[config.mk]
export PLATFORM = ihp-sg13g2
export DESIGN_NAME = fdiv16_seq_flat
export DESIGN_NICKNAME = d
export VERILOG_FILES = /design/src/rtl/fdiv16_if.sv /design/src/rtl/fdiv16_seq.sv /design/src/flat_wrapper.sv
export SDC_FILE = /design/constraint.sdc
export NUM_CORES = 1
export LEC_CHECK = 0
export BUFFER_PORTS_ARGS = -buffer_cell sg13g2_buf_2
export CAP_MARGIN = 15
export CORE_AREA = 18 18 146 149
export CTS_CLUSTER_SIZE = 8
export DETAILED_ROUTE_END_ITERATION = 10
export DIE_AREA = 0 0 164 167
export PLACE_DENSITY = 0.85
export SLEW_MARGIN = 40
export SYNTH_ARGS = -nofsm -noshare
export SYNTH_HDL_FRONTEND = slang
export SYNTH_SLANG_ARGS = --single-unit
export TNS_END_PERCENT = 50
[constraint.sdc]
create_clock -name clk -period 2.3 [get_ports clk]
set_input_delay 0.115 -clock clk [delete_from_list [all_inputs] [get_ports clk]]
set_output_delay 0.115 -clock clk [all_outputs]
set_load 0.005 [all_outputs]
[src/rtl/fdiv16_if.sv]
// ============================================================================
// Module      : fdiv16_if
// Description : Start/done handshake and operand/result bundle between the
//               EX stage (master) and the FP16 divider (slave).
// Revision    : 1.0 - initial release
// ============================================================================
`default_nettype none

interface fdiv16_if;
    logic        start;
    logic        flush;
    logic [15:0] op1;
    logic [15:0] op2;
    logic        ready;
    logic        done;
    logic [15:0] result;
    logic        dz;
    logic        nv;

    modport master (
        output start, flush, op1, op2,
        input  ready, done, result, dz, nv
    );

    modport slave (
        input  start, flush, op1, op2,
        output ready, done, result, dz, nv
    );
endinterface

`default_nettype wire

[src/rtl/fdiv16_seq.sv]
// ============================================================================
// Module      : fdiv16_seq
// Description : Multi-cycle FP16 divider, radix-2 restoring mantissa division,
//               truncating, subnormals flushed to signed zero.
// Revision    : 1.0 - initial release
// ============================================================================
`default_nettype none

module fdiv16_seq #(
    parameter logic [15:0] NAN_CODE = 16'h7E00
) (
    input  wire logic clk,
    input  wire logic rst_n,
    fdiv16_if.slave   bus
);

    localparam logic [1:0] c_IDLE  = 2'd0;
    localparam logic [1:0] c_CHECK = 2'd1;
    localparam logic [1:0] c_DIV   = 2'd2;
    localparam logic [1:0] c_NORM  = 2'd3;

    logic [1:0]  r_state;
    logic [15:0] r_op1;
    logic [15:0] r_op2;
    logic [11:0] r_rem;
    logic [11:0] r_q;
    logic [3:0]  r_cnt;
    logic [15:0] r_result;
    logic        r_dz;
    logic        r_nv;
    logic        r_done;

    logic        w_sign;
    logic        w_zero1, w_inf1, w_nan1;
    logic        w_zero2, w_inf2, w_nan2;
    logic        w_special;
    logic [15:0] w_spec_result;
    logic        w_spec_dz;
    logic        w_spec_nv;
    logic [10:0] w_mb;
    logic        w_ge;
    logic [11:0] w_rem_sub;
    logic signed [6:0] w_e;
    logic [9:0]  w_mant;
    logic [15:0] w_norm_result;

    assign w_sign  = r_op1[15] ^ r_op2[15];
    assign w_zero1 = (r_op1[14:10] == 5'd0);
    assign w_inf1  = (r_op1[14:10] == 5'h1F) && (r_op1[9:0] == 10'd0);
    assign w_nan1  = (r_op1[14:10] == 5'h1F) && (r_op1[9:0] != 10'd0);
    assign w_zero2 = (r_op2[14:10] == 5'd0);
    assign w_inf2  = (r_op2[14:10] == 5'h1F) && (r_op2[9:0] == 10'd0);
    assign w_nan2  = (r_op2[14:10] == 5'h1F) && (r_op2[9:0] != 10'd0);

    // Special-case resolution, highest priority first
    always_comb begin
        w_special     = 1'b1;
        w_spec_dz     = 1'b0;
        w_spec_nv     = 1'b0;
        w_spec_result = {w_sign, 15'h0000};
        if (w_nan1 || w_nan2 || (w_zero1 && w_zero2) || (w_inf1 && w_inf2)) begin
            w_spec_result = NAN_CODE;
            w_spec_nv     = 1'b1;
        end else if (w_zero2) begin
            w_spec_result = {w_sign, 5'h1F, 10'h000};
            w_spec_dz     = 1'b1;
        end else if (w_inf1) begin
            w_spec_result = {w_sign, 5'h1F, 10'h000};
        end else if (w_zero1 || w_inf2) begin
            w_spec_result = {w_sign, 15'h0000};
        end else begin
            w_special = 1'b0;
        end
    end

    // rem stays below 2*mb, so 12 bits never overflow across the shift
    assign w_mb      = {1'b1, r_op2[9:0]};
    assign w_ge      = (r_rem >= {1'b0, w_mb});
    assign w_rem_sub = w_ge ? (r_rem - {1'b0, w_mb}) : r_rem;

    assign w_e = $signed({2'b00, r_op1[14:10]}) - $signed({2'b00, r_op2[14:10]})
               + (r_q[11] ? 7'sd15 : 7'sd14);
    assign w_mant = r_q[11] ? r_q[10:1] : r_q[9:0];

    always_comb begin
        if (w_e >= 7'sd31) begin
            w_norm_result = {w_sign, 5'h1F, 10'h000};
        end else if (w_e <= 7'sd0) begin
            w_norm_result = {w_sign, 15'h0000};
        end else begin
            w_norm_result = {w_sign, w_e[4:0], w_mant};
        end
    end

    always_ff @(posedge clk or negedge rst_n) begin
        if (!rst_n) begin
            r_state  <= c_IDLE;
            r_op1    <= 16'h0000;
            r_op2    <= 16'h0000;
            r_rem    <= 12'h000;
            r_q      <= 12'h000;
            r_cnt    <= 4'd0;
            r_result <= 16'h0000;
            r_dz     <= 1'b0;
            r_nv     <= 1'b0;
            r_done   <= 1'b0;
        end else begin
            r_done <= 1'b0;
            case (r_state)
                c_IDLE: begin
                    if (bus.start && !bus.flush) begin
                        r_op1   <= bus.op1;
                        r_op2   <= bus.op2;
                        r_state <= c_CHECK;
                    end
                end
                c_CHECK: begin
                    if (bus.flush) begin
                        r_state <= c_IDLE;
                    end else if (w_special) begin
                        r_result <= w_spec_result;
                        r_dz     <= w_spec_dz;
                        r_nv     <= w_spec_nv;
                        r_done   <= 1'b1;
                        r_state  <= c_IDLE;
                    end else begin
                        r_rem   <= {1'b0, 1'b1, r_op1[9:0]};
                        r_q     <= 12'h000;
                        r_cnt   <= 4'd0;
                        r_state <= c_DIV;
                    end
                end
                c_DIV: begin
                    if (bus.flush) begin
                        r_state <= c_IDLE;
                    end else begin
                        r_q   <= {r_q[10:0], w_ge};
                        r_rem <= w_rem_sub << 1;
                        r_cnt <= r_cnt + 4'd1;
                        if (r_cnt == 4'd11) begin
                            r_state <= c_NORM;
                        end
                    end
                end
                c_NORM: begin
                    if (bus.flush) begin
                        r_state <= c_IDLE;
                    end else begin
                        r_result <= w_norm_result;
                        r_dz     <= 1'b0;
                        r_nv     <= 1'b0;
                        r_done   <= 1'b1;
                        r_state  <= c_IDLE;
                    end
                end
                default: r_state <= c_IDLE;
            endcase
        end
    end

    assign bus.ready  = (r_state == c_IDLE);
    assign bus.done   = r_done;
    assign bus.result = r_result;
    assign bus.dz     = r_dz;
    assign bus.nv     = r_nv;

endmodule

`default_nettype wire

[src/flat_wrapper.sv]
// flat-port wrapper written by rule: the top's interface ports become plain ports
module fdiv16_seq_flat 
#(
    parameter logic [15:0] NAN_CODE = 16'h7E00
)
  (clk, rst_n, bus_start, bus_flush, bus_op1, bus_op2, bus_ready, bus_done, bus_result, bus_dz, bus_nv);
  fdiv16_if bus_i ();
  input  wire logic clk;
  input  wire logic rst_n;
  input wire logic [$bits(bus_i.start)-1:0] bus_start;
  input wire logic [$bits(bus_i.flush)-1:0] bus_flush;
  input wire logic [$bits(bus_i.op1)-1:0] bus_op1;
  input wire logic [$bits(bus_i.op2)-1:0] bus_op2;
  output wire logic [$bits(bus_i.ready)-1:0] bus_ready;
  output wire logic [$bits(bus_i.done)-1:0] bus_done;
  output wire logic [$bits(bus_i.result)-1:0] bus_result;
  output wire logic [$bits(bus_i.dz)-1:0] bus_dz;
  output wire logic [$bits(bus_i.nv)-1:0] bus_nv;
  assign bus_i.start = bus_start;
  assign bus_i.flush = bus_flush;
  assign bus_i.op1 = bus_op1;
  assign bus_i.op2 = bus_op2;
  assign bus_ready = bus_i.ready;
  assign bus_done = bus_i.done;
  assign bus_result = bus_i.result;
  assign bus_dz = bus_i.dz;
  assign bus_nv = bus_i.nv;
  fdiv16_seq #(.NAN_CODE(NAN_CODE)) u_core (.clk(clk), .rst_n(rst_n), .bus(bus_i));
endmodule
[ihp-sg13g2_excerpts/config.mk]
# From ihp-sg13g2/config.mk (excerpt)
# A value set with ?= is a default, which the design's own settings replace.
export DONT_USE_CELLS += \
sg13g2_lgcp_1 \
sg13g2_sighold \
sg13g2_slgcp_1 \
sg13g2_dfrbp_2
export MIN_ROUTING_LAYER    ?= Metal2
export MAX_ROUTING_LAYER    ?= Metal5
[ihp-sg13g2_excerpts/tech.lef]
# From ihp-sg13g2/lef/sg13g2_tech.lef (excerpt)
LAYER Metal2
  TYPE ROUTING ;
  DIRECTION VERTICAL ;
  PITCH 0.48 ;
  WIDTH 0.20 ;
END Metal2
LAYER Metal3
  TYPE ROUTING ;
  DIRECTION HORIZONTAL ;
  PITCH 0.42 ;
  WIDTH 0.20 ;
END Metal3
LAYER Metal4
  TYPE ROUTING ;
  DIRECTION VERTICAL ;
  PITCH 0.48 ;
  WIDTH 0.20 ;
END Metal4
LAYER Metal5
  TYPE ROUTING ;
  DIRECTION HORIZONTAL ;
  PITCH 0.42 ;
  WIDTH 0.20 ;
END Metal5
# From ihp-sg13g2/lef/sg13g2_stdcell.lef (excerpt)
SITE CoreSite
  CLASS CORE ;
  SIZE 0.48 BY 3.78 ;
END CoreSite
[ihp-sg13g2_excerpts/setRC.tcl]
# From ihp-sg13g2/setRC.tcl (excerpt)
# kohm/um and pF/um, for estimates until the routed wires are extracted.
set_layer_rc -layer Metal2 -resistance 2.53519E-03 -capacitance 1.69121E-04
set_layer_rc -layer Metal3 -resistance 1.54329E-03 -capacitance 1.82832E-04
set_layer_rc -layer Metal4 -resistance 6.31424E-04 -capacitance 1.66454E-04
set_layer_rc -layer Metal5 -resistance 6.84051E-04 -capacitance 8.57431E-05
set_wire_rc -signal -resistance 2.07259E-03 -capacitance 1.73072E-04
set_wire_rc -clock -resistance 2.48603E-03 -capacitance 1.44812E-04
[ihp-sg13g2_excerpts/cells.lib]
/* An excerpt, not the whole library; the values are those that the flow read. It holds, for a
   selection of cell families, the type with the most instances after synthesis of run 1. Some cells
   of the worst setup path after synthesis of run 1 are included. Delay tables are given for some
   arcs of that path. Where several tables fit an arc's edges, the slowest sets its delay; tables
   that set no delay on this path are left out. Other cells, attributes and tables are omitted. */
/* ihp-sg13g2/lib/sg13g2_stdcell_typ_1p20V_25C.lib */
library (sg13g2_stdcell_typ_1p20V_25C) {
  delay_model : table_lookup;
  capacitive_load_unit (1,pf);
  leakage_power_unit : "1pW";
  time_unit : "1ns";
  voltage_unit : "1V";
  nom_temperature : 25;
  nom_voltage : 1.2;
  operating_conditions (sg13g2_stdcell_typ_1p20V_25C) {
    process : 1;
    temperature : 25;
    voltage : 1.2;
  }
  lu_table_template (TIMING_DELAY_7x7ds1) {
    variable_1 : input_net_transition;
    variable_2 : total_output_net_capacitance;
  }
  cell (sg13g2_a22oi_1) {
    area : 10.8486;
    pin (Y) {
      direction : "output";
      function : "!((A1*A2)+(B1*B2))";
      max_capacitance : 0.3;
      timing () {
        related_pin : "A2";
        timing_sense : negative_unate;
        timing_type : combinational;
        when : "(A1 * B1)";
        cell_rise (TIMING_DELAY_7x7ds1) {
          index_1 ("0.0186, 0.0966, 0.174, 0.3294, 0.6408, 1.263, 2.5074");
          index_2 ("0.001, 0.0234, 0.039, 0.0648, 0.108, 0.18, 0.3");
          values ( \
            "0.0613914, 0.19217, 0.281642, 0.430346, 0.678371, 1.09188, 1.78201", \
            "0.0914372, 0.225951, 0.315976, 0.46448, 0.713476, 1.12657, 1.81727", \
            "0.110246, 0.254308, 0.345001, 0.493732, 0.742196, 1.15669, 1.84546", \
            "0.135567, 0.304329, 0.400462, 0.552075, 0.801306, 1.21529, 1.90483", \
            "0.166234, 0.383976, 0.495571, 0.660718, 0.918833, 1.33579, 2.02576", \
            "0.19977, 0.497113, 0.636707, 0.833165, 1.12242, 1.56313, 2.26241", \
            "0.24372, 0.647254, 0.836079, 1.09066, 1.4424, 1.95054, 2.70573" \
          );
        }
      }
    }
    pin (A1) {
      direction : "input";
      capacitance : 0.00310361;
    }
    pin (A2) {
      direction : "input";
      capacitance : 0.00309569;
    }
    pin (B1) {
      direction : "input";
      capacitance : 0.00303787;
    }
    pin (B2) {
      direction : "input";
      capacitance : 0.00301539;
    }
  }
  cell (sg13g2_dfrbpq_1) {
    area : 48.9888;
    cell_leakage_power : 510.516;
    pin (Q) {
      direction : "output";
      function : "IQ";
      max_capacitance : 0.3;
      timing () {
        related_pin : "CLK";
        timing_sense : non_unate;
        timing_type : rising_edge;
        cell_fall (TIMING_DELAY_7x7ds1) {
          index_1 ("0.0186, 0.0966, 0.174, 0.3294, 0.6408, 1.263, 2.5074");
          index_2 ("0.001, 0.0234, 0.039, 0.0648, 0.108, 0.18, 0.3");
          values ( \
            "0.154285, 0.209118, 0.243731, 0.300859, 0.396453, 0.555453, 0.820278", \
            "0.191894, 0.246853, 0.281603, 0.338701, 0.434144, 0.593605, 0.857955", \
            "0.217177, 0.272107, 0.306819, 0.363899, 0.459339, 0.618299, 0.883161", \
            "0.253708, 0.308658, 0.343414, 0.400468, 0.495945, 0.654813, 0.919667", \
            "0.304544, 0.359502, 0.394272, 0.451322, 0.546755, 0.705678, 0.97054", \
            "0.373717, 0.428682, 0.463415, 0.520528, 0.615938, 0.774976, 1.03977", \
            "0.460282, 0.51517, 0.549932, 0.607023, 0.702482, 0.861511, 1.12629" \
          );
        }
      }
    }
    pin (CLK) {
      direction : "input";
      capacitance : 0.00276968;
    }
    pin (D) {
      direction : "input";
      capacitance : 0.00141962;
    }
    pin (RESET_B) {
      direction : "input";
      capacitance : 0.00508666;
    }
    ff (IQ,IQN) {
      clear : "RESET_B'";
      clocked_on : "CLK";
      next_state : "D";
    }
  }
  cell (sg13g2_inv_1) {
    area : 5.4432;
    cell_leakage_power : 63.0032;
    pin (Y) {
      direction : "output";
      function : "!(A)";
      max_capacitance : 0.3;
    }
    pin (A) {
      direction : "input";
      capacitance : 0.00286745;
    }
  }
  cell (sg13g2_mux2_1) {
    area : 18.144;
    cell_leakage_power : 246.339;
    pin (X) {
      direction : "output";
      function : "(!S*A0)+(S*A1)";
      max_capacitance : 0.3;
    }
    pin (A0) {
      direction : "input";
      capacitance : 0.00278055;
    }
    pin (A1) {
      direction : "input";
      capacitance : 0.00288461;
    }
    pin (S) {
      direction : "input";
      capacitance : 0.00505031;
    }
  }
  cell (sg13g2_o21ai_1) {
    area : 9.072;
    cell_leakage_power : 126.64;
    pin (Y) {
      direction : "output";
      function : "!((A1+A2)*B1)";
      max_capacitance : 0.3;
    }
    pin (A1) {
      direction : "input";
      capacitance : 0.00337155;
    }
    pin (A2) {
      direction : "input";
      capacitance : 0.0033406;
    }
    pin (B1) {
      direction : "input";
      capacitance : 0.00320963;
    }
  }
}
# After elaboration in Yosys (flattened, before gate mapping)
# Cells that the tools add are included.
[word_totals]
register_bits = 81
input_bits = 36
output_inout_bits = 20
wordCells = 104
[op_classes]
add_sub_neg = 4
n_lt_le_gt_ge = 3
eq_ne = 13
mux = 48
bitwise = 1
n_reduce_logical = 25
[op_table]
columns = ["operator", "n"]
rows = [
  ["$mux 12", 6],
  ["$mux 16", 4],
  ["$mux 15", 4],
  ["$pmux 12 s2", 2],
  ["$pmux 16 s2", 1],
  ["$logic_not 10->1", 2],
  ["$reduce_bool 10->1", 2],
  ["$mux 1", 16],
  ["$ge 12x11->1", 1],
  ["$mux 4", 3],
  ["$mux 11", 1],
  ["$sub 11x11->11", 1],
  ["$eq 5x5->1 const B", 2],
  ["$logic_not 5->1", 2],
  ["$mux 10", 1],
  ["$mux 2", 5],
  ["$ne 2x2->1 const B", 4],
  ["$pmux 2 s4", 1],
  ["$pmux 4 s2", 1],
  ["$reduce_and 4->1", 2],
  ["$add 7x7->7", 1],
  ["$ge 7x6->1 const B", 1],
  ["$le 7x1->1 const B", 1],
  ["$logic_and 1x1->1", 7],
  ["14 further kinds", 23],
]

# Logic depth before layout (Yosys ltp)
# Gate-level depths: netlist of run 1.
[logic_depth]
word_depth = 10
mapped_depth = 13
depth_no_buf = 10

# Worst setup path after synthesis of run 1
# No wires, ideal clock.
[synth_path]
path_type = "register -> register"
startpoint = "register u_core.r_op2[10]"
endpoint = "register u_core.r_result[0] (netlist: u_core.bus.result[0])"
setup_ns = 0.119
arrival_ns = 1.603
t_required_ns = 2.181
setup_slack_ns = 0.578
path_stages_with_launch = 12
period_less_slack_ns = 1.722
cell_sequence = "dfrbpq_1 buf_16 nor2b_2 a21oi_2 mux2_1 a22oi_1 nand2b_2 a21oi_2 o21ai_1 o21ai_1 nor4_2 a21o_1"
[synth_between]
elab_chain_cells = 9
word_cells_on_any_way = 28
classes_between = "add/sub: 2; order compare: 2; eq/ne: 2; mux: 12; reduce/logical: 10"
[synth_lines]
columns = ["element", "line", "text"]
rows = [
  ["start, declared", "fdiv16_seq.sv:24", "logic [15:0] r_op2;"],
  ["start signal, assigned", "fdiv16_seq.sv:113", "r_op2 <= bus.op2;"],
  ["parallel branches: the longest is 9 deep, another holds $add 7x7->7", "--", ""],
  ["end signal, assigned", "fdiv16_seq.sv:121", "r_result <= w_spec_result;"],
  ["end signal, assigned", "fdiv16_seq.sv:149", "r_result <= w_norm_result;"],
  ["end, declared", "fdiv16_seq.sv:28", "logic [15:0] r_result;"],
]
# Parallel ways; which one is timed is not known. The select of a mux whose other input is x is not followed.
# A chain may end at the register's enable or synchronous reset.

# Final worst setup path of run 1
[layout_path]
startpoint = "register u_core.r_op2[0]"
endpoint = "register u_core.r_rem[9]"
[layout_between]
elab_chain_cells = 9
word_cells_on_any_way = 20
classes_between = "add/sub: 1; order compare: 1; eq/ne: 1; mux: 7; reduce/logical: 10"
[layout_lines]
columns = ["element", "line", "text"]
rows = [
  ["$logic_not 10->1", "fdiv16_seq.sv:52", "assign w_inf2 = (r_op2[14:10] == 5'h1F) && (r_op2[9:0] == 10'd0);"],
  ["$logic_and 1x1->1", "fdiv16_seq.sv:52", ""],
  ["$logic_or 1x1->1", "fdiv16_seq.sv:69", "end else if (w_zero1 || w_inf2) begin"],
  ["$mux 1", "fdiv16_seq.sv:69", ""],
  ["$mux 1", "fdiv16_seq.sv:67", "end else if (w_inf1) begin"],
  ["$mux 1", "fdiv16_seq.sv:64", "end else if (w_zero2) begin"],
  ["$mux 1", "fdiv16_seq.sv:61", "if (w_nan1 || w_nan2 || (w_zero1 && w_zero2) || (w_inf1 && w_inf2)) begin"],
  ["$ne 2x2->1 (no source line)", "--", ""],
  ["$reduce_and 4->1 (no source line)", "--", ""],
  ["end signal, assigned", "fdiv16_seq.sv:127", "r_rem <= {1'b0, 1'b1, r_op1[9:0]};"],
  ["end signal, assigned", "fdiv16_seq.sv:138", "r_rem <= w_rem_sub << 1;"],
  ["end, declared", "fdiv16_seq.sv:25", "logic [11:0] r_rem;"],
]
# Several ways; a longest one is shown, not always the timed one. The select of a mux whose other input is x is not followed.

# Use of the excerpt's cells after synthesis of run 1
[synth_cells_by_type]
columns = ["cell_type", "n", "area_um2"]
rows = [
  ["dfrbpq_1", 81, 3968.1],
  ["mux2_1", 48, 870.9],
  ["o21ai_1", 47, 426.4],
  ["inv_1", 34, 185.1],
  ["a22oi_1", 10, 108.5],
  ["other types (31)", 301, 3111.7],
  ["all cells", 521, 8670.6],
]

# Slew, load and delay along the worst setup path after synthesis of run 1
# No wires, ideal clock.
[synth_path_start]
path_type = "register -> register"
launch_clock_arrival_ns = 0.0000
[synth_arcs]
columns = ["cell_type", "pins", "edge_in_out", "input_transition_ns", "output_load_pF", "arc_delay_ns", "out_arrival_ns"]
rows = [
  ["dfrbpq_1", "CLK -> Q", "rise -> fall", 0.0000, 0.0168, 0.1839, 0.1839],
  ["buf_16", "A -> X", "fall -> fall", 0.0597, 0.0295, 0.0878, 0.2716],
  ["nor2b_2", "B_N -> Y", "fall -> fall", 0.0229, 0.0060, 0.0786, 0.3502],
  ["a21oi_2", "A2 -> Y", "fall -> rise", 0.0273, 0.0296, 0.1387, 0.4889],
  ["mux2_1", "S -> X", "rise -> fall", 0.1478, 0.0030, 0.1921, 0.6810],
  ["a22oi_1", "A2 -> Y", "fall -> rise", 0.0356, 0.0045, 0.0883, 0.7693],
  ["nand2b_2", "A_N -> Y", "rise -> rise", 0.0828, 0.0122, 0.1172, 0.8866],
  ["a21oi_2", "A1 -> Y", "rise -> fall", 0.0459, 0.0033, 0.0509, 0.9374],
  ["o21ai_1", "A1 -> Y", "fall -> rise", 0.0348, 0.0033, 0.0890, 1.0264],
  ["o21ai_1", "B1 -> Y", "rise -> fall", 0.0706, 0.0156, 0.1142, 1.1406],
  ["nor4_2", "B -> Y", "fall -> rise", 0.1098, 0.0271, 0.2924, 1.4330],
  ["a21o_1", "A1 -> X", "rise -> rise", 0.2859, 0.0014, 0.1704, 1.6034],
]
[synth_path_end]
arrival_ns = 1.6034
t_required_ns = 2.1810
setup_slack_ns = 0.5777

==> results of run 1 <==
state kept, by name, summed over array words and instances (netlist names):
signal	flops
u_core.bus.nv	1
u_core.r_state	2
u_core.bus.result	16
u_core.bus.dz	1
u_core.r_rem	12
u_core.r_op1	16
u_core.bus.done	1
u_core.r_op2	16
u_core.r_cnt	4
u_core.r_q	12
worst max-delay path by stage:
stage | from | to | slack, ns | cells after the start
after floorplan | u_core.r_op2[10] | u_core.bus.result[0] | 0.58 | 11
after global placement | u_core.r_op2[0] | u_core.r_rem[6] | 0.37 | 12
after detailed placement | u_core.r_op2[0] | u_core.r_rem[9] | 0.25 | 12
after CTS | u_core.r_op2[0] | u_core.r_rem[9] | 0.22 | 12
after global routing | u_core.r_op2[0] | u_core.r_rem[9] | 0.07 | 13
final | u_core.r_op2[0] | u_core.r_rem[9] | 0.26 | 13
logic make-up after synthesis:
group	synth area share [%]
buffers and inverters	8.16
muxes	10.3
xor gates and xnor gates	3.18
AOI/OAI and AO/OA	12.4
DFF	45.8
and+or+nand+nor	20.2
critical path, cell delays in order (launching register included):
cell,delay [ns]
dfrbpq_1,0.25
nor2b_2,0.21
o21ai_1,0.14
a221oi_1,0.16
o21ai_1,0.11
o21ai_1,0.21
o21ai_1,0.09
buf_2,0.11
nand4_1,0.05
nand4_1,0.11
buf_1,0.16
buf_1,0.14
nand4_1,0.06
nand4_1,0.11
synthesized netlist by cell type, drive strengths merged, types with 17 or more instances:
cell / instances / share of area, %
nand2: 30 / 2.5
buf: 38 / 5.6
nand3: 25 / 2.6
nor2b: 25 / 2.7
o21ai: 47 / 4.9
mux2: 49 / 10
dfrbpq: 81 / 46
nor3: 17 / 1.8
nand2b: 18 / 2.1
nor2: 29 / 2.4
inv: 35 / 2.2
a21oi: 29 / 3.2
power groups by stage:
stage	logic (uW)	registers (uW)	clock network (uW)
finish	1450	2700	928
global route	1610	2750	1000
CTS	1420	2700	952
detailed placement	1370	2720	0
global placement	1310	2690	0
floorplan	1270	2580	0
metal layers:
layer | vias to the layer above | share of wire (%)
Metal1 | 2102 | -
Metal2 | 1796 | 53
Metal3 | 139 | 43
Metal4 | 4 | 4.3
Metal5 | - | 0.15
metrics by stage:
step	instances	total power (uW)	hold slack, ns
6_report	646	5080	0.0384
5_1_grt	646	5360	0.0190
3_5_place_dp	578	4090	0.300
4_1_cts	643	5070	0.0236
3_3_place_gp	578	4010	0.290
2_1_floorplan	521	3850	0.212
layout make-up:
type	instances	area (um2)	share of cell area [%]
flip-flops and latches	81	3970	39.7
repair buffers	133	1370	13.7
inverters	35	192	1.92
multi-input cells	365	4000	40.0
clock inverters	15	81.6	0.817
clock buffers	17	392	3.92
timing repair:
action | 4_1_cts | 5_1_grt
hold buffers | 33 | 0
endpoints found under the hold margin | 33 | 0
setup buffers | 0 | 3
endpoints found under the setup margin | 0 | 3
==> impl_metrics.yaml, run 1 <==
outcome:
  outcome: "finished with violations"
  violations: "max-fanout violations"
power_and_ir_drop:
  p_seq_share_pct: 53.1
  power_frac_clock_pct: 18.3
  p_leak_uw: 0.469
  swShare_pct: 27.3
  intPower_uw: 3690
  power_switching_uw: 1390
  pwr-share-comb_pct: 28.6
  ir_drop_mv: 4.06
  p_per_area_nw_per_um2: 508
synthesis:
  synth_area_um2: 8670
  synth.avg_cell_area_um2: 16.6
  synth_cells: 521
  ys.flop_type: "dfrbpq_1"
  ys.warnings.count: 1
  synth-seq-cells: 81
  ys_seq_area_share_pct: 45.8
  ys_types: 36
  synth_nets: 557
cells_and_area:
  num_antenna_cells: 0
  fill_cells: 817
  final_core_util_pct: 60.9
  nets: 669
  finalInstanceArea_um2: 10000
  areaGrowthSynthToFinish_pct: 15.3
  layout_commonest_cell: "dfrbpq_1"
  layout-drive-gt1-share_pct: 13.0
  layout_common_cells: "81 x dfrbpq_1, 57 x buf_2, 49 x inv_1, 48 x mux2_1, 47 x o21ai_1"
clock_network:
  cts_buffer_depth: 2
  clk_latency_ns: 0.33
  cts_buffers: 17
  clock-sinks: 81
  path_clk_slew_ns: 0.04
  cts_tree: "built"
  clock-root-buffer: "buf_4"
  cts.htree.levels: 4
  post_cts_resize_count: 0
floorplan:
  start_util_pct: 52.8
  fp.dieW_um: 164
  rows: 34
  die_area_um2: 27400
  num_io_pins: 56
  core_um2: 16400
  die_y_um: 167
  tapCellCount: 0
routing:
  wl_metal4_um: 668
  dr_wl_metal3_um: 6690
  vias: 4041
  metal2_length_um: 8220
  drt-total-wl_um: 15600
  final_antenna_net_count: 0
  drt_first_iter_violations: 351
  wl_per_cell_um: 24.2
  dr.pass1.iters: 4
  vias_per_cell: 6.26
  drc_errors: 0
timing:
  finalHoldViolCount: 0
  tns_ns: 0
  rsz0062_at_grt: "false"
  drv_fanout: 1
  worst_slew_pin_slew_ns: 0.548
  setup-violations-final: 0
  fmax_ghz: 0.489
  period_needed_ns: 2.04
  skew_ns: 0.00511
  report.final.slew_viol_count: 0
  fin_crit_sh_pct: 88.8
  max-slew-margin-rel_pct: 78.1
  layout_setup_ws_ns: 0.257
placed_design:
  io_buffers: 55
  dp_slack_ns: 0.252
  dpl.hpwl_um: 11600
  gp_congestion: 0.483
  dpl_cell_area_um2: 8960
critical_path:
  rrSetupSlack_ns: 0.26
  crit_type: "reg2reg"
  timing.rr.start: "u_core.r_op2[0]"
  timing.rr.end: "u_core.r_rem[9]"
  critPathArrivalTime_ns: 2.24
  end_kind: "register"
  critPathRequiredTime_ns: 2.50
  start_kind: "register"
  worst-r2r-cell-count: 13
  crit_fanout: 6
flow_run:
  maxCapViolCount: 0
global_routing:
  first_global_vias: 3991
  grt-ovfl-total: 0
  metal4_usage_pct: 0.0978
  track_usage_pct: 7.91
  antenna_found_initial: 0
  grt_max_degree: 17
  busiest_layer: "Metal2"
  grt_use_metal3_pct: 12.3
  use_metal2_pct: 20.1
  grt_pass1_wl_um: 25000
min_path:
  min_path_type: "in2async"
No activity file was read; power rests on OpenSTA's default activity.
==> inputs of run 2 (changes only) <==
--- a/config.mk
+++ b/config.mk
@@ -5,13 +5,14 @@
 export SDC_FILE = /design/constraint.sdc
 export NUM_CORES = 1
 export LEC_CHECK = 0
+export ABC_AREA = 1
 export BUFFER_PORTS_ARGS = -buffer_cell sg13g2_buf_2
 export CAP_MARGIN = 15
-export CORE_AREA = 18 18 146 149
+export CORE_AREA = 18 18 141 144
 export CTS_CLUSTER_SIZE = 8
 export DETAILED_ROUTE_END_ITERATION = 10
-export DIE_AREA = 0 0 164 167
-export PLACE_DENSITY = 0.85
+export DIE_AREA = 0 0 159 162
+export PLACE_DENSITY = 0.87
 export SLEW_MARGIN = 40
 export SYNTH_ARGS = -nofsm -noshare
 export SYNTH_HDL_FRONTEND = slang
==> constraint.sdc (replaced) <==
create_clock -name clk -period 1.7 [get_ports clk]
set_input_delay 0.085 -clock clk [delete_from_list [all_inputs] [get_ports clk]]
set_output_delay 0.085 -clock clk [all_outputs]
set_load 0.005 [all_outputs]
==> impl_metrics.yaml, run 2 <==
routing:
  drt_first_iter_violations: 251
  drt-total-wl_um: 15800
  metal2_length_um: 8940
  maxUsedRoutingLayer: "Metal4"
  wl_metal4_um: 775
  vias: 4042
  wl_per_cell_um: 22.8
  vias_per_cell: 5.85
  final_antenna_net_count: 0
  drc_errors: 0
  dr_wl_metal3_um: 6030
  dr.pass1.iters: 4
cells_and_area:
  layout_common_cells: "74 x buf_1, 71 x dfrbpq_1, 66 x nand2_1, 64 x buf_2, 60 x inv_1"
  fill_cells: 693
  finalNonFillerCells: 691
  layout_commonest_cell: "buf_1"
  final_core_util_pct: 66.1
  layout-drive-gt1-share_pct: 22.9
  finalInstanceArea_um2: 10100
  num_antenna_cells: 0
  nets: 714
  areaGrowthSynthToFinish_pct: 30.6
power_and_ir_drop:
  p_leak_uw: 0.409
  pwr-share-comb_pct: 41.7
  power_frac_clock_pct: 13.7
  swShare_pct: 33.0
  power_switching_uw: 3050
  p_per_area_nw_per_um2: 914
  intPower_uw: 6180
  p_total_uw: 9230
  ir_drop_mv: 56.0
  p_seq_share_pct: 44.6
timing:
  setup-violations-final: 6
  rsz0062_at_grt: "true"
  worst_slew_pin_slew_ns: 0.344
  report.final.slew_viol_count: 0
  layout_setup_ws_ns: -0.0406
  fin_crit_sh_pct: 102
  max-slew-margin-rel_pct: 86.3
  drv_fanout: 1
  finalHoldViolCount: 0
  skew_ns: 0.00440
  fmax_ghz: 0.575
  hold_ws_ns: 0.0495
  period_needed_ns: 1.74
clock_network:
  cts_buffers: 17
  cts_tree: "built"
  clock-root-buffer: "buf_4"
  clock-sinks: 81
  cts_buffer_depth: 2
  cts.htree.levels: 4
  path_clk_slew_ns: 0.04
  clk_latency_ns: 0.34
global_routing:
  first_global_vias: 3835
  antenna_found_initial: 0
  grt_pass1_wl_um: 24600
  grt_max_degree: 17
  grt-ovfl-total: 0
  track_usage_pct: 8.17
critical_path:
  start_kind: "register"
  crit_type: "reg2reg"
  cp_common_cell: "nand2_2"
  critPathSlowestCell: "dfrbpq_2"
  crit_chain: "xnor2_1 > nor2b_2 > nor2b_2 > nand2_2 > nand3_1 > nand2_2 > nand3_1 > nand2_2 > nand3_1 > nand2_2 > nand3_1 > nand2_2 > buf_8 > inv_8 > nor2_2 > a21oi_2 > o21ai_1"
  worst-r2r-cell-count: 17
  slowest_delay_ns: 0.21
  end_kind: "register"
  rrSetupSlack_ns: -0.04
  timing.rr.start: "u_core.r_op2[2]"
  critPathRequiredTime_ns: 1.90
  critPathArrivalTime_ns: 1.94
  crit_fanout: 6
  timing.rr.end: "u_core.r_rem[3]"
synthesis:
  synth.avg_cell_area_um2: 15.6
  synth_top_area_cell: "dfrbpq_1"
  ys_seq_area_share_pct: 51.4
  ys.flop_type: "dfrbpq_1"
  ys.warnings.count: 1
  synth_nets: 530
  synth_area_um2: 7720
  synth_cells: 494
  ys_types: 31
  yosys-top-cells-count: "81 x dfrbpq_1, 72 x nand2_1, 55 x nor2_1, 51 x o21ai_1, 48 x inv_1"
  yosysMostFrequentCell: "dfrbpq_1"
  yosys.area.top_type_share_pct: 51.4
  synth.area.top_cells: "dfrbpq_1 51%, nand2_1 6.8%, o21ai_1 6.0%"
  synth-seq-cells: 81
flow_run:
  maxCapViolCount: 0
floorplan:
  core_um2: 15300
  rows: 33
  tapCellCount: 0
  die_y_um: 162
  num_io_pins: 56
  start_util_pct: 50.6
  fp.dieW_um: 159
  die_area_um2: 25800
outcome:
  violations: "max-fanout violations, negative setup slack"
  outcome: "finished with violations"
min_path:
  holdPathStages: 4
  hold_end: "u_core.r_state[0]"
  min_path_type: "in2reg"
  hold_start: "bus_start"
placed_design:
  dpl.hpwl_um: 11100
  dpl_cell_area_um2: 8470
  placed_cells: 585
  io_buffers: 55
  gp_congestion: 0.508
[run 2: final cells by class]
type	count	area (um2)	share of cell area, %
flip-flops and latches	81	3990	39.5
inverters	55	339	3.36
multi-input cells	341	3380	33.5
clock inverters	15	81.6	0.809
repair buffers	182	1910	18.9
clock buffers	17	392	3.88
[run 2: worst max path at each step]
stage                             to  slack [ns]       startpoint  cells past startpoint
detailed placement  u_core.r_rem[10]       -0.08  u_core.r_op2[2]                     15
finish               u_core.r_rem[3]       -0.04  u_core.r_op2[2]                     17
CTS                  u_core.r_rem[3]       0.009  u_core.r_op2[2]                     17
global route         u_core.r_rem[3]       -0.14  u_core.r_rem[2]                     17
floorplan           u_core.r_rem[10]        0.22  u_core.r_op2[2]                     15
global placement       u_core.r_q[3]       -0.01  u_core.r_op2[1]                     12
[run 2: power groups by stage]
stage               Clock [uW]  Combinational [uW]  Sequential, uW
floorplan                    0                2250            3990
global placement             0                2890            4060
detailed placement           0                3070            4090
CTS                       1270                3240            4090
global route              1360                4210            4180
finish                    1260                3850            4110
[run 2: what timing repair did]
action / 4_1_cts / 5_1_grt
gates resized for setup: 9 / 54
setup endpoints to repair: 40 / 47
endpoints found under the hold margin: 35 / 0
setup buffers: 11 / 31
hold buffers: 33 / 0
pin swaps: 5 / 20
[run 2: kinds of logic after synthesis]
family | count (synthesis) | synth area share (%)
and+or+nand+nor | 191 | 20.2
AOI/OAI and AO/OA | 114 | 14.3
DFF | 81 | 51.4
buffers and inverters | 72 | 6.62
xor gates and xnor gates | 20 | 3.76
muxes | 16 | 3.78
[run 2: critical path: cells and delay by family, from the launching register on]
kind | cells | cell delay, ns
and+or+nand+nor | 12 | 0.98
AOI/OAI and AO/OA | 2 | 0.16
buffers and inverters | 2 | 0.13
xor gates and xnor gates | 1 | 0.11
DFF | 1 | 0.21
[run 2: per-layer routing]
layer   vias to the layer above  global-route usage, %
Metal5                        -                      0
Metal4                        0                 0.0716
Metal1                     2079                      -
Metal2                     1803                   22.7
Metal3                      160                   11.4
[run 2: through the flow]
step                TNS, ns  setup slack, ns
CTS                       0          0.00860
floorplan                 0            0.216
detailed placement    -1.48          -0.0772
global route          -2.89           -0.141
global placement    -0.0255          -0.0120
finish              -0.0892          -0.0406
==> inputs of run 3 (changes only) <==
--- a/config.mk
+++ b/config.mk
@@ -5,14 +5,14 @@
 export SDC_FILE = /design/constraint.sdc
 export NUM_CORES = 1
 export LEC_CHECK = 0
-export ABC_AREA = 1
+export ABC_AREA = 0
 export BUFFER_PORTS_ARGS = -buffer_cell sg13g2_buf_2
 export CAP_MARGIN = 15
-export CORE_AREA = 18 18 141 144
+export CORE_AREA = 18 18 190 193
 export CTS_CLUSTER_SIZE = 8
 export DETAILED_ROUTE_END_ITERATION = 10
-export DIE_AREA = 0 0 159 162
-export PLACE_DENSITY = 0.87
+export DIE_AREA = 0 0 208 211
+export PLACE_DENSITY = 0.58
 export SLEW_MARGIN = 40
 export SYNTH_ARGS = -nofsm -noshare
 export SYNTH_HDL_FRONTEND = slang
==> impl_metrics.yaml, run 3 (synthesized netlist as in run 1, its figures left out) <==
clock_network:
  cts.htree.levels: 4
  cts_buffers: 17
  cts_buffer_depth: 2
  cts_tree: "built"
  path_clk_slew_ns: 0.03
  clk_latency_ns: 0.30
  clock-root-buffer: "buf_8"
  clock-sinks: 81
cells_and_area:
  nets: 734
  num_antenna_cells: 0
  finalNonFillerCells: 711
  finalInstanceArea_um2: 11000
  layout-drive-gt1-share_pct: 16.0
  layout_common_cells: "92 x buf_1, 74 x dfrbpq_1, 68 x buf_2, 49 x inv_1, 48 x mux2_1"
  areaGrowthSynthToFinish_pct: 26.5
  layout_commonest_cell: "buf_1"
  final_core_util_pct: 36.8
critical_path:
  worst-r2r-cell-count: 12
  critPathArrivalTime_ns: 1.95
  cp_common_cell: "o21ai_1"
  crit_family: "compound AO/OA/AOI/OAI gates"
  start_kind: "register"
  end_kind: "register"
  critPathRequiredTime_ns: 1.87
  crit_type: "reg2reg"
  slowest_delay_ns: 0.19
  crit_fanout: 5
  cp_num_cells: 12
  crit_chain: "nor2b_2 > a221oi_1 > a221oi_1 > o21ai_1 > o21ai_1 > o21ai_1 > nand4_1 > nand4_1 > buf_2 > buf_8 > mux2_1 > nand3_1"
  critPathSlowestCell: "dfrbpq_2"
  path_buf_inv: 2
routing:
  wl_per_cell_um: 24.2
  drc_errors: 0
  maxUsedRoutingLayer: "Metal4"
  drt_first_iter_violations: 212
  vias: 4206
  vias_per_cell: 5.92
  dr_wl_metal3_um: 7450
  drt-total-wl_um: 17200
  metal2_length_um: 9420
  dr.pass1.iters: 4
  wl_metal4_um: 348
  final_antenna_net_count: 0
timing:
  worst_slew_pin_slew_ns: 0.251
  setup-violations-final: 10
  drv_fanout: 1
  tns_ns: -0.502
  finalHoldViolCount: 0
  report.final.slew_viol_count: 0
  period_needed_ns: 1.78
  max-slew-margin-rel_pct: 90.0
  skew_ns: 0.00343
  fin_crit_sh_pct: 105
  rsz0062_at_grt: "true"
  fmax_ghz: 0.561
  layout_setup_ws_ns: -0.0829
placed_design:
  io_buffers: 55
  dpl_cell_area_um2: 9370
  gp_congestion: 0.461
  dpl.hpwl_um: 13400
  placed_cells: 629
  dp_slack_ns: -0.135
flow_run:
  maxCapViolCount: 0
outcome:
  violations: "max-fanout violations, negative setup slack"
  outcome: "finished with violations"
global_routing:
  grt_max_degree: 17
  grt_pass1_wl_um: 27700
  track_usage_pct: 5.42
  grt-ovfl-total: 0
  antenna_found_initial: 0
  first_global_vias: 4333
floorplan:
  fp.dieW_um: 208
  die_y_um: 211
  tapCellCount: 0
  rows: 46
  core_um2: 29800
  start_util_pct: 29.1
  num_io_pins: 56
  die_area_um2: 43900
min_path:
  min_path_type: "in2async"
power_and_ir_drop:
  ir_drop_mv: 7.24
  p_leak_uw: 1.25
  p_per_area_nw_per_um2: 739
[run 3: layout make-up]
class | instances | area, um2
Clock buffer | 17 | 749
Sequential cell | 81 | 3980
Timing Repair Buffer | 198 | 1920
Inverter | 35 | 192
Clock inverter | 15 | 81.6
Multi-Input combinational cell | 365 | 4040
Fill cell | 1905 | 18800
[run 3: what timing repair did]
item	4_1_cts	5_1_grt
pin swaps	13	23
endpoints found under the setup margin	17	27
setup buffers	7	11
hold endpoints to repair	33	0
hold buffers	33	0
resized for setup	6	19
[run 3: metrics by stage]
stage                     hold WS (ns)  power [uW]
final                           0.0588        8110
after global routing            0.0577        8560
after CTS                       0.0504        7970
after detailed placement         0.278        5730
after global placement           0.277        5660
after floorplan                  0.182        5210
[run 3: worst paths after layout]
check	end	slack [ns]	from
max	u_core.r_rem[7]	-0.08	u_core.r_op2[0]
min	u_core.r_state[1]	0.06	rst_n
max reg2reg	u_core.r_rem[7]	-0.08	u_core.r_op2[0]
min reg2reg	u_core.bus.dz	0.30	u_core.bus.dz
max in group asynchronous	u_core.r_op2[5]	0.99	rst_n
min in group clk	u_core.r_q[11]	0.07	bus_flush
[run 3: power breakdown]
group          switching (uW)  internal, uW
registers                 317          3290
clock network             655          1430
logic                    1160          1250
[run 3: metal layers]
layer | global-route usage [%] | vias up
Metal5 | 0 | -
Metal4 | 0.0992 | 0
Metal3 | 8.59 | 79
Metal2 | 13.4 | 1892
Metal1 | - | 2235
[run 3: worst reg2reg max path, stage delays in order (launching register included)]
cell and delay [ns]:
dfrbpq_2 0.19, nor2b_2 0.15, a221oi_1 0.13, a221oi_1 0.19, o21ai_1 0.10, o21ai_1 0.14, o21ai_1 0.11, nand4_1 0.07
nand4_1 0.15, buf_2 0.13, buf_8 0.08, mux2_1 0.12, nand3_1 0.08
